## config.mk

```make
export PLATFORM = asap7
export DESIGN_NAME = mem_arbiter
export DESIGN_NICKNAME = d
export VERILOG_FILES = /design/src/rtl/mem_arbiter.sv
export SDC_FILE = /design/constraint.sdc
export NUM_CORES = 1
export LEC_CHECK = 0
export BUFFER_PORTS_ARGS = -buffer_cell BUFx4_ASAP7_75t_R
export CORE_AREA = 2.5 2.5 10.6 10.8
export CORNER = BC
export DETAILED_ROUTE_END_ITERATION = 7
export DIE_AREA = 0 0 13.1 13.3
export HOLD_SLACK_MARGIN = 5.0
export PLACE_DENSITY = 0.85
export SLEW_MARGIN = 0
export SYNTH_ARGS = -nofsm -noshare
export SYNTH_HDL_FRONTEND = slang
export SYNTH_SLANG_ARGS = --single-unit
```

## constraint.sdc

```tcl
# times in ps, capacitances in fF
create_clock -name clk -period 315 [get_ports clk]
set_input_delay 63 -clock clk [delete_from_list [all_inputs] [get_ports clk]]
set_output_delay 63 -clock clk [all_outputs]
set_load 3 [all_outputs]
```

## src/rtl/mem_arbiter.sv

```systemverilog
// Two-client (I-cache / D-cache) arbiter for the shared BRAM burst port.
// Optional round-robin tie-break enabled by defining MEM_ARB_ROUND_ROBIN_EN; default is fixed D priority.
module mem_arbiter #(
  parameter int DATA_WIDTH         = 32,
  parameter int ADDR_WIDTH         = 16,
  parameter int BLOCK_OFFSET_WIDTH = 5
) (
  input  logic                          clk,
  input  logic                          rst,
  input  logic                          i_req_op,
  input  logic                          d_req_op,
  input  logic                          i_rw,
  input  logic                          d_rw,
  input  logic [ADDR_WIDTH-1:0]         i_addr,
  input  logic [ADDR_WIDTH-1:0]         d_addr,
  input  logic [DATA_WIDTH-1:0]         i_write,
  input  logic [DATA_WIDTH-1:0]         d_write,
  output logic                          i_grant,
  output logic                          d_grant,
  output logic [DATA_WIDTH-1:0]         i_read,
  output logic [DATA_WIDTH-1:0]         d_read,
  output logic                          i_read_valid,
  output logic                          d_read_valid,
  output logic                          i_write_req,
  output logic                          d_write_req,
  output logic                          i_last,
  output logic                          d_last,
  output logic [BLOCK_OFFSET_WIDTH-1:0] beat,
  output logic [ADDR_WIDTH-1:0]         mem_addr,
  output logic                          mem_req_op,
  output logic                          mem_rw,
  output logic [DATA_WIDTH-1:0]         mem_write,
  input  logic [DATA_WIDTH-1:0]         mem_read,
  input  logic                          mem_read_valid,
  input  logic                          mem_write_req_input,
  input  logic                          mem_last
);

  typedef enum logic [1:0] {IDLE, GRANT_I, GRANT_D, TURN} state_t;

  state_t                        state, state_nxt;
  logic [BLOCK_OFFSET_WIDTH-1:0] beat_r;
  logic                          own_i, own_d;
  logic                          act_i, act_d;
  logic                          hs_i, hs_d;
  logic                          pick_i, pick_d;

  assign own_i = (state == GRANT_I);
  assign own_d = (state == GRANT_D);

  // An owner that drops its request is treated as aborted: port released, responses ignored.
  assign act_i = own_i & i_req_op;
  assign act_d = own_d & d_req_op;

  assign hs_i = act_i & (i_rw ? mem_write_req_input : mem_read_valid);
  assign hs_d = act_d & (d_rw ? mem_write_req_input : mem_read_valid);

`ifdef MEM_ARB_ROUND_ROBIN_EN
  logic last_d;

  // Tie goes to whichever client was not served last; reset value means I was last.
  assign pick_d = d_req_op & (~i_req_op | ~last_d);
  assign pick_i = i_req_op & (~d_req_op |  last_d);

  always_ff @(posedge clk) begin
    if (rst) begin
      last_d <= 1'b0;
    end else if (state == IDLE) begin
      if (pick_d)      last_d <= 1'b1;
      else if (pick_i) last_d <= 1'b0;
    end
  end
`else
  assign pick_d = d_req_op;
  assign pick_i = i_req_op & ~d_req_op;
`endif

  always_comb begin
    state_nxt = state;
    unique case (state)
      IDLE: begin
        if (pick_d)      state_nxt = GRANT_D;
        else if (pick_i) state_nxt = GRANT_I;
      end
      GRANT_I: if (!i_req_op || (hs_i && mem_last)) state_nxt = TURN;
      GRANT_D: if (!d_req_op || (hs_d && mem_last)) state_nxt = TURN;
      TURN:    state_nxt = IDLE;
      default: state_nxt = IDLE;
    endcase
  end

  // Beat counter restarts whenever the port leaves a grant, so every burst begins at 0.
  always_ff @(posedge clk) begin
    if (rst) begin
      state  <= IDLE;
      beat_r <= '0;
    end else begin
      state <= state_nxt;
      if (state_nxt != GRANT_I && state_nxt != GRANT_D) beat_r <= '0;
      else if (hs_i || hs_d)                            beat_r <= beat_r + 1'b1;
    end
  end

  assign beat    = beat_r;
  assign i_grant = own_i;
  assign d_grant = own_d;

  assign mem_req_op = act_i | act_d;
  assign mem_addr   = own_i ? i_addr  : (own_d ? d_addr  : '0);
  assign mem_rw     = own_i ? i_rw    : (own_d ? d_rw    : 1'b0);
  assign mem_write  = own_i ? i_write : (own_d ? d_write : '0);

  // Responses pass combinationally to the active owner only.
  assign i_read       = act_i ? mem_read : '0;
  assign d_read       = act_d ? mem_read : '0;
  assign i_read_valid = act_i & ~i_rw & mem_read_valid;
  assign d_read_valid = act_d & ~d_rw & mem_read_valid;
  assign i_write_req  = act_i &  i_rw & mem_write_req_input;
  assign d_write_req  = act_d &  d_rw & mem_write_req_input;
  assign i_last       = act_i & mem_last;
  assign d_last       = act_d & mem_last;

endmodule

```

After elaboration in Yosys (flattened, before gate mapping)
Index checks and enable logic that the tools add are counted.
{"block": "word_totals", "reg_bits": 7, "input_bits": 137, "output_inout_bits": 127}
{"block": "classes", "n_addsub": 1, "eq_ne": 5, "n_mux": 15, "bitwise_logic": 19, "reduce_logical": 10}
{"cell": "$mux W32", "n": 4}
{"cell": "$mux W16", "n": 2}
{"cell": "$and A1 B1 Y1", "n": 15}
{"cell": "$mux W2", "n": 4}
{"cell": "$pmux W2 S4", "n": 1}
{"cell": "$add A5 B1 Y5 const B", "n": 1}
{"cell": "$eq A2 B2 Y1 const B", "n": 2}
{"cell": "$mux W1", "n": 4}
{"cell": "$logic_and A1 B1 Y1", "n": 3}
{"cell": "$logic_or A1 B1 Y1", "n": 3}
{"cell": "$not A1 Y1", "n": 3}
{"cell": "$eq A2 B1 Y1 const B", "n": 1}
{"cell": "$logic_not A1 Y1", "n": 2}
{"cell": "$logic_not A2 Y1", "n": 1}
{"cell": "$ne A2 B1 Y1 const B", "n": 1}
{"cell": "$ne A2 B2 Y1 const B", "n": 1}
{"cell": "$reduce_or A2 Y1", "n": 1}
{"cell": "$or A1 B1 Y1", "n": 1}

Longest topological paths before layout
Gate-level depths: netlist of the first run.
{"block": "logic_depth", "ltp_word": 10, "mapped_depth": 6}

Least setup slack after synthesis of the first run
Ideal clock, no wire load.
{"block": "synth_timing", "path_type": "in2out", "from": "input d_req_op", "to": "output d_read[0]", "arrival_ps": 139.4, "slack_ps": 112.6, "stages": 4, "cell_sequence": "AND3x1 -> BUFx6f -> BUFx2 -> AND2x2"}
{"block": "synth_between", "elab_chain_cells": 2}
{"item": "start, declared", "line_no": "11", "rtl": "input logic d_req_op,"}
{"item": "$and A1 B1 Y1", "line_no": "53", "rtl": "assign act_d = own_d & d_req_op;"}
{"item": "$mux W32", "line_no": "115", "rtl": "assign d_read = act_d ? mem_read : '0;"}
{"item": "end, declared", "line_no": "21", "rtl": "output logic [DATA_WIDTH-1:0] d_read,"}
Every way passes these cells.

Worst setup path in the final report of the first run
{"block": "layout_timing", "from": "register state[0]", "to": "output mem_write[10]"}
{"block": "layout_between", "elab_chain_cells": 3}
{"item": "start, declared", "line_no": "41", "rtl": "state_t state, state_nxt;"}
{"item": "start signal, assigned", "line_no": "98", "rtl": "state <= state_nxt;"}
{"item": "$eq A2 B2 Y1", "line_no": "49", "rtl": "assign own_d = (state == GRANT_D);"}
{"item": "$mux W32", "line_no": "111", "rtl": "assign mem_write = own_i ? i_write : (own_d ? d_write : '0);"}
{"item": "$mux W32 (*)", "line_no": "111"}
{"item": "end, declared", "line_no": "32", "rtl": "output logic [DATA_WIDTH-1:0] mem_write,"}
Every way passes the cells marked *; elsewhere a longest branch is shown, timed or not.

==> key figures, run 1 <==
Clock tree
  – Total clock buffers created by CTS: 3
  – Clock sink count: 7
  – CTS tree: built
  – H-Tree Depth: 1
  – CTS Hold Buffers Added: 0
  – Worst skew pair latency: 27 ps
  – Clk Tree Root Cell: BUFx2
  – Post-cts gate resize count: 0
  – Post-CTS Setup Repair Bufs: 0
  – Max Buffers Root-to-Sink: 2
  – Clk pin slew, worst setup/hold paths: 11 ps

Synthesis
  – Asr flop ratio synth: 0%
  – Yosys top cell by area: AO22x1
  – Mapped Area: 20.72 um^2
  – Net Count, Synth: 331
  – Area contributors post-synth: AO22x1 31%, AND2x2 30%, DFFHQNx1 9.9%
  – Yosys cell types: 24
  – Mapped Cells: 194
  – Sequential fraction of the synthesis area: 9.852%
  – Syn Area/Cell: 0.1068 um^2
  – Synthesized flop and latch total: 7
  – Synth top area share: 31.03%
  – Synth warn: 1
  – Most used DFF post-synth: DFFHQNx1

Placement
  – I/O Buffers: 263
  – HPWL after detailed placement: 1399 um
  – Gpl congestion: 0.6144

Pwr
  – Pleak: 35.01 nW
  – Peak supply drop: 1.546 mV
  – PD cells: 6665 nW/um^2

Finish
  – Antenna Cells: 0
  – Layout area overhead: 134.3%
  – Fillers: 385
  – Nets: 585
  – Commonest non-fill, non-tap cell in the layout: BUFx4
  – Most frequent cells in the layout: 263 x BUFx4, 71 x AND2x2, 49 x AO22x1, 11 x INVx1, 7 x DFFHQNx1
  – Share of layout cells above drive strength 1: 79.87%

Die
  – Core ar.: 65.17 um^2
  – Die outline width: 13.10 um
  – Die Area: 174.2 um^2
  – Row count: 30
  – IO Pins: 264
  – Initial core utilization: 31.79%
  – Die height: 13.30 um

Route
  – Vias per inst: 6.037
  – DRT antenna net count: 0
  – M4 wire length: 338 um
  – Routed len/inst: 2.992 um
  – M2 wire length: 388 um
  – Initial DRT Pass Iterations: 4
  – DRT Wirelength: 1517 um
  – Routed wl M3: 517 um
  – DR vias: 3061
  – DR DRC count: 0
  – Number of DRC markers in iteration 0: 62

Timing
  – Fin. Hold Viols: 0
  – Maximum clock frequency: 3707 MHz
  – Clock period minus worst slack: 269.8 ps
  – Worst hold slack: 48.17 ps
  – Final setup viols: 0
  – Post-Route Setup TNS: 0 ps
  – Pins Over Slew Limit: 0
  – Slew @ Worst Pin: 103.2 ps
  – Slew HR: 67.75%
  – RSZ-0062 raised after global routing: false
  – Clk_skew: 1.067 ps
  – Period utilization: 85.65%

GRT
  – Grt ovf: 0
  – Vias in the first global route: 3003
  – Global-route wire length before repair: 2025 um
  – Largest net degree at the start of global routing: 52
  – GRT Total Usage: 9.833%

Critical path
  – Crit path buf inv count: 4
  – CP max FO: 51
  – CP Class: reg -> out
  – R2R Setup Slk: 97 ps
  – CP Capture Type: primary output
  – Critical-path top delay cell: DFFHQNx1
  – CP endpoint: mem_write[10]
  – Reg2reg end: beat[2]
  – Data required time of the worst path: 252 ps
  – CP Data Arrival Time: 207 ps
  – WP depth: 6
  – Worst reg-to-reg path cell count: 7
  – CP top delay family: buffers and inverters
  – CP peak stage delay: 53 ps
  – Worst-path cell chain: INVx3, NAND2x1, INVx1, BUFx3, AO22x1, BUFx4
  – Startpoint class of the critical path: flip-flop
  – Critical path origin: state[0]
  – Worst R2R Start: state[0]

Run
  – Max_cap viols: 0

Worst hold path
  – HP Class: reg -> reg
  – Hold depth: 2

Outcome
  – Status: finished, final reports clean
[synthesized netlist by cell type (3+ instances only)]
cell	n
AND2x2	71
AND3x1	6
AND4x2	3
AO22x1	49
BUFx2	16
DFFHQNx1	7
INVx1	11
OAI21x1	5
OR2x2	5
OR3x1	3
[power breakdown]
| part | leakage, nW | internal, W | switching [W] |
|---|---|---|---|
| registers | 1.15 | 0.0000356 | 0.00000235 |
| clock network | 0.174 | 0.0000167 | 0.0000127 |
| logic | 33.7 | 0.000152 | 0.000104 |
[stage by stage]
step / setup WS [ps] / total power (W) / cells / cell area, um^2 / utilization (%)
after floorplan: 112.6 / 0.0001530 / 194 / 20.72 / -
after global placement: 67.27 / 0.0002959 / 503 / 48.26 / 74.05
after detailed placement: 65.60 / 0.0002971 / 503 / 48.26 / 74.05
after CTS: 52.01 / 0.0003264 / 507 / 48.55 / 74.50
after global routing: 34.86 / 0.0003352 / 507 / 48.55 / 74.50
final: 45.21 / 0.0003236 / 507 / 48.55 / 74.50
[flip-flops by register name (all words and copies together), names as in the netlist]
signal,flops
state,2
beat,5
[final cells by class]
type                    count  area, um^2  share of cell area (%)
clock buffers               4      0.2916                  0.6006
repair buffers            267       27.25                   56.13
inverters                  13      0.6124                   1.261
multi-input cells         156       16.61                   34.20
well taps                  60       1.750                   3.604
flip-flops and latches      7       2.041                   4.204
[layer usage]
metal	vias up	GRT usage, %
M7	-	0
M6	0	0
M5	2	9.366
M4	182	11.03
M3	327	15.48
M2	1361	14.16
M1	1189	-
[worst min-delay path, delay by kind of cell (launching register included)]
kind	cells	cell delay, ps
AND/OR/NAND/NOR	1	12
flip-flops	1	41
AO/OA/AOI/OAI	1	7
[worst min-delay path by stage]
| stage | startpoint | to |
|---|---|---|
| after global placement | beat[4] | beat[4] |
| final | beat[4] | beat[4] |
| after global routing | rst | state[1] |
| after CTS | rst | state[1] |
| after detailed placement | beat[4] | beat[4] |
| after floorplan | beat[4] | beat[4] |
[cells by family after synthesis]
group	Yosys count	synth area share, %
buffers and inverters	31	9.993
xor gates and xnor gates	2	1.548
DFF	7	9.852
and+or+nand+nor	92	39.34
AOI/OAI and AO/OA	62	39.27
Note: power is estimated with default switching activity, not from simulation.
==> run 2: changes to the inputs <==
--- a/config.mk
+++ b/config.mk
@@ -6,12 +6,12 @@
 export NUM_CORES = 1
 export LEC_CHECK = 0
 export BUFFER_PORTS_ARGS = -buffer_cell BUFx4_ASAP7_75t_R
-export CORE_AREA = 2.5 2.5 10.6 10.8
+export CORE_AREA = 2.5 2.5 11.3 11.5
 export CORNER = BC
 export DETAILED_ROUTE_END_ITERATION = 7
-export DIE_AREA = 0 0 13.1 13.3
+export DIE_AREA = 0 0 13.8 14
 export HOLD_SLACK_MARGIN = 5.0
-export PLACE_DENSITY = 0.85
+export PLACE_DENSITY = 0.77
 export SLEW_MARGIN = 0
 export SYNTH_ARGS = -nofsm -noshare
 export SYNTH_HDL_FRONTEND = slang
==> constraint.sdc (replaced) <==
# times in ps, capacitances in fF
create_clock -name clk -period 240 [get_ports clk]
set_input_delay 48 -clock clk [delete_from_list [all_inputs] [get_ports clk]]
set_output_delay 48 -clock clk [all_outputs]
set_load 3 [all_outputs]
==> run 2 against run 1 <==
  * First-iteration DRC count up 15%
  * Combinational power rose by 34%
  * Hold slack got worse by 14 ps
  * Worst setup slack got worse by 38 ps
  * Cell area up 1.3%
  * Register-to-register slack got worse by 55 ps
  * Clock skew decreased by 0.47 ps
  * Power rose by 33%
  * Die area up 11%
  * Sequential power up 31%
  * Wire length shrank 3.6%
  * Global-route usage shrank 1.2 points
  * Critical path type unchanged
  * Critical endpoint is now mem_write[9]
==> key figures, run 2 (synthesized netlist as in run 1, its figures left out) <==
Placement
  – I/O Buffers: 263 (unchanged)
  – Gpl congestion: 0.5634 (was 0.6144)
  – HPWL after detailed placement: 1349 um (was 1399 um)
  – Dpl cells: 508 (was 503)

Finish
  – Share of layout cells above drive strength 1: 81.29% (was 79.87%)
  – Post-route insts no fill: 513 (was 507)
  – Max reg flops: 5 (unchanged)
  – Antenna Cells: 0 (unchanged)
  – Fillers: 448 (was 385)
  – Nets: 587 (was 585)
  – Final Util: 65.05% (was 74.50%)
  – Most frequent cells in the layout: 263 x BUFx4, 71 x AND2x2, 44 x AO22x1, 11 x INVx1 (was 263 x BUFx4, 71 x AND2x2, 49 x AO22x1, 11 x INVx1, 7 x DFFHQNx1)
  – Layout area overhead: 137.3% (was 134.3%)
  – Commonest non-fill, non-tap cell in the layout: BUFx4 (unchanged)

Clock tree
  – Clk Tree Root Cell: BUFx2 (unchanged)
  – Total clock buffers created by CTS: 3 (unchanged)
  – Max Buffers Root-to-Sink: 2 (unchanged)
  – Clock sink count: 7 (unchanged)
  – CTS Hold Buffers Added: 0 (unchanged)
  – Clk pin slew, worst setup/hold paths: 11 ps (about the same)
  – H-Tree Depth: 1 (unchanged)
  – Worst skew pair latency: 27 ps (about the same)
  – CTS tree: built (unchanged)

GRT
  – Vias in the first global route: 2935 (was 3003)
  – Largest net degree at the start of global routing: 52 (unchanged)
  – GRT Total Usage: 8.584% (was 9.833%)
  – Grt ovf: 0 (unchanged)
  – Global-route wire length before repair: 2017 um (was 2025 um)

Critical path
  – R2R Setup Slk: 42 ps (was 97 ps)
  – Reg2reg end: beat[1] (was beat[2])
  – CP Capture Type: primary output (unchanged)
  – Data required time of the worst path: 192 ps (was 252 ps)
  – Worst reg-to-reg path cell count: 7 (unchanged)
  – Startpoint class of the critical path: flip-flop (unchanged)
  – CP max FO: 20 (was 51)
  – CP Class: reg -> out (unchanged)
  – CP Data Arrival Time: 185 ps (was 207 ps)
  – Worst R2R Start: state[0] (unchanged)

Pwr
  – Peak supply drop: 1.994 mV (was 1.546 mV)
  – PD cells: 8762 nW/um^2 (was 6665 nW/um^2)
  – Pleak: 35.69 nW (was 35.01 nW)

Die
  – Core ar.: 75.58 um^2 (was 65.17 um^2)
  – Die Area: 193.2 um^2 (was 174.2 um^2)
  – Die height: 14 um (was 13.30 um)
  – Initial core utilization: 27.41% (was 31.79%)
  – Row count: 32 (was 30)
  – IO Pins: 264 (unchanged)
  – Die outline width: 13.80 um (was 13.10 um)

Timing
  – Period utilization: 96.98%
  – Slew HR: 80.27% (was 67.75%)
  – Final setup viols: 0 (unchanged)
  – Clock period minus worst slack: 232.7 ps
  – Post-Route Setup TNS: 0 ps (unchanged)
  – Pins Over Slew Limit: 0 (unchanged)
  – Slew @ Worst Pin: 63.15 ps (was 103.2 ps)
  – RSZ-0062 raised after global routing: false (unchanged)
  – Fin. Hold Viols: 0 (unchanged)
  – Clk_skew: 0.5970 ps (was 1.067 ps)
  – Maximum clock frequency: 4296 MHz

Route
  – Routed len/inst: 2.852 um (was 2.992 um)
  – DRT antenna net count: 0 (unchanged)
  – DR vias: 3003 (was 3061)
  – DRT Wirelength: 1463 um (was 1517 um)
  – Number of DRC markers in iteration 0: 71 (was 62)
  – Vias per inst: 5.854 (was 6.037)
  – Initial DRT Pass Iterations: 4 (unchanged)
  – DR DRC count: 0 (unchanged)

Worst hold path
  – Hold EP: state[1] (was beat[4])
  – Hold_sp: rst (was beat[4])
  – HP Class: in -> reg (was reg -> reg)
  – Hold depth: 2 (unchanged)

Run
  – Max_cap viols: 0 (unchanged)

Outcome
  – Status: finished, final reports clean (unchanged)
-- run 2: changes by cell type in the layout (fill, tap and decap cells not counted), sizes merged --
cell	before	now
BUF	271	273
-- run 2: through the flow --
stage               setup WS [ps]  power (W)  instance area (um^2)  hold slack, ps
CTS                         5.825  0.0004317                 48.99           33.45
floorplan                   52.65  0.0002008                 20.72           44.37
global placement            34.36  0.0003924                 48.70           47.82
finish                      7.251  0.0004308                 49.16           33.72
global route              0.03132  0.0004466                 49.16           33.56
detailed placement          32.57  0.0003935                 48.70           48.73
-- run 2: final cells by class --
| type | instances | area, um^2 | share of cell area (%) |
|---|---|---|---|
| repair buffers | 269 | 27.66 | 56.26 |
| inverters | 13 | 0.6124 | 1.246 |
| well taps | 64 | 1.866 | 3.796 |
| clock buffers | 4 | 0.2916 | 0.5931 |
| flip-flops and latches | 7 | 2.056 | 4.181 |
| multi-input cells | 156 | 16.68 | 33.93 |
-- run 2: timing repair --
| action | CTS | global route |
|---|---|---|
| gates resized for setup | 0 | 6 |
| endpoints found under the setup margin | 0 | 46 |
| setup buffers | 0 | 1 |
-- run 2: layer usage --
metal	wire length (um)	GRT usage, %	vias to the layer above
M7	0	0	-
M6	0	0	0
M5	207	6.078	0
M4	363	11.14	137
M3	484	13.00	307
M2	408	13.39	1366
M1	-	-	1193
-- run 2: worst max-delay path: stages (launching register included) --
cell      delay [ps]
DFFHQNx1          49
INVx2             12
AND2x2            29
BUFx6f            22
AO22x2            20
BUFx4             19
-- run 2: power by group --
group | switching [W] | internal (W) | total [W]
clock | 0.0000168 | 0.0000219 | 0.0000387
sequential | 0.00000277 | 0.0000469 | 0.0000497
combinational | 0.000138 | 0.000205 | 0.000342
-- run 2: worst max-delay path by stage --
stage / depth (start not counted) / start / endpoint / slack, ps
4_1_cts: 6 / state[0] / mem_addr[15] / 6
3_3_place_gp: 6 / d_req_op / beat[1] / 34
5_1_grt: 5 / state[1] / mem_write[7] / 0.03
6_report: 5 / state[1] / mem_write[9] / 7
3_5_place_dp: 6 / d_req_op / beat[3] / 33
2_1_floorplan: 5 / state[0] / mem_write[22] / 53
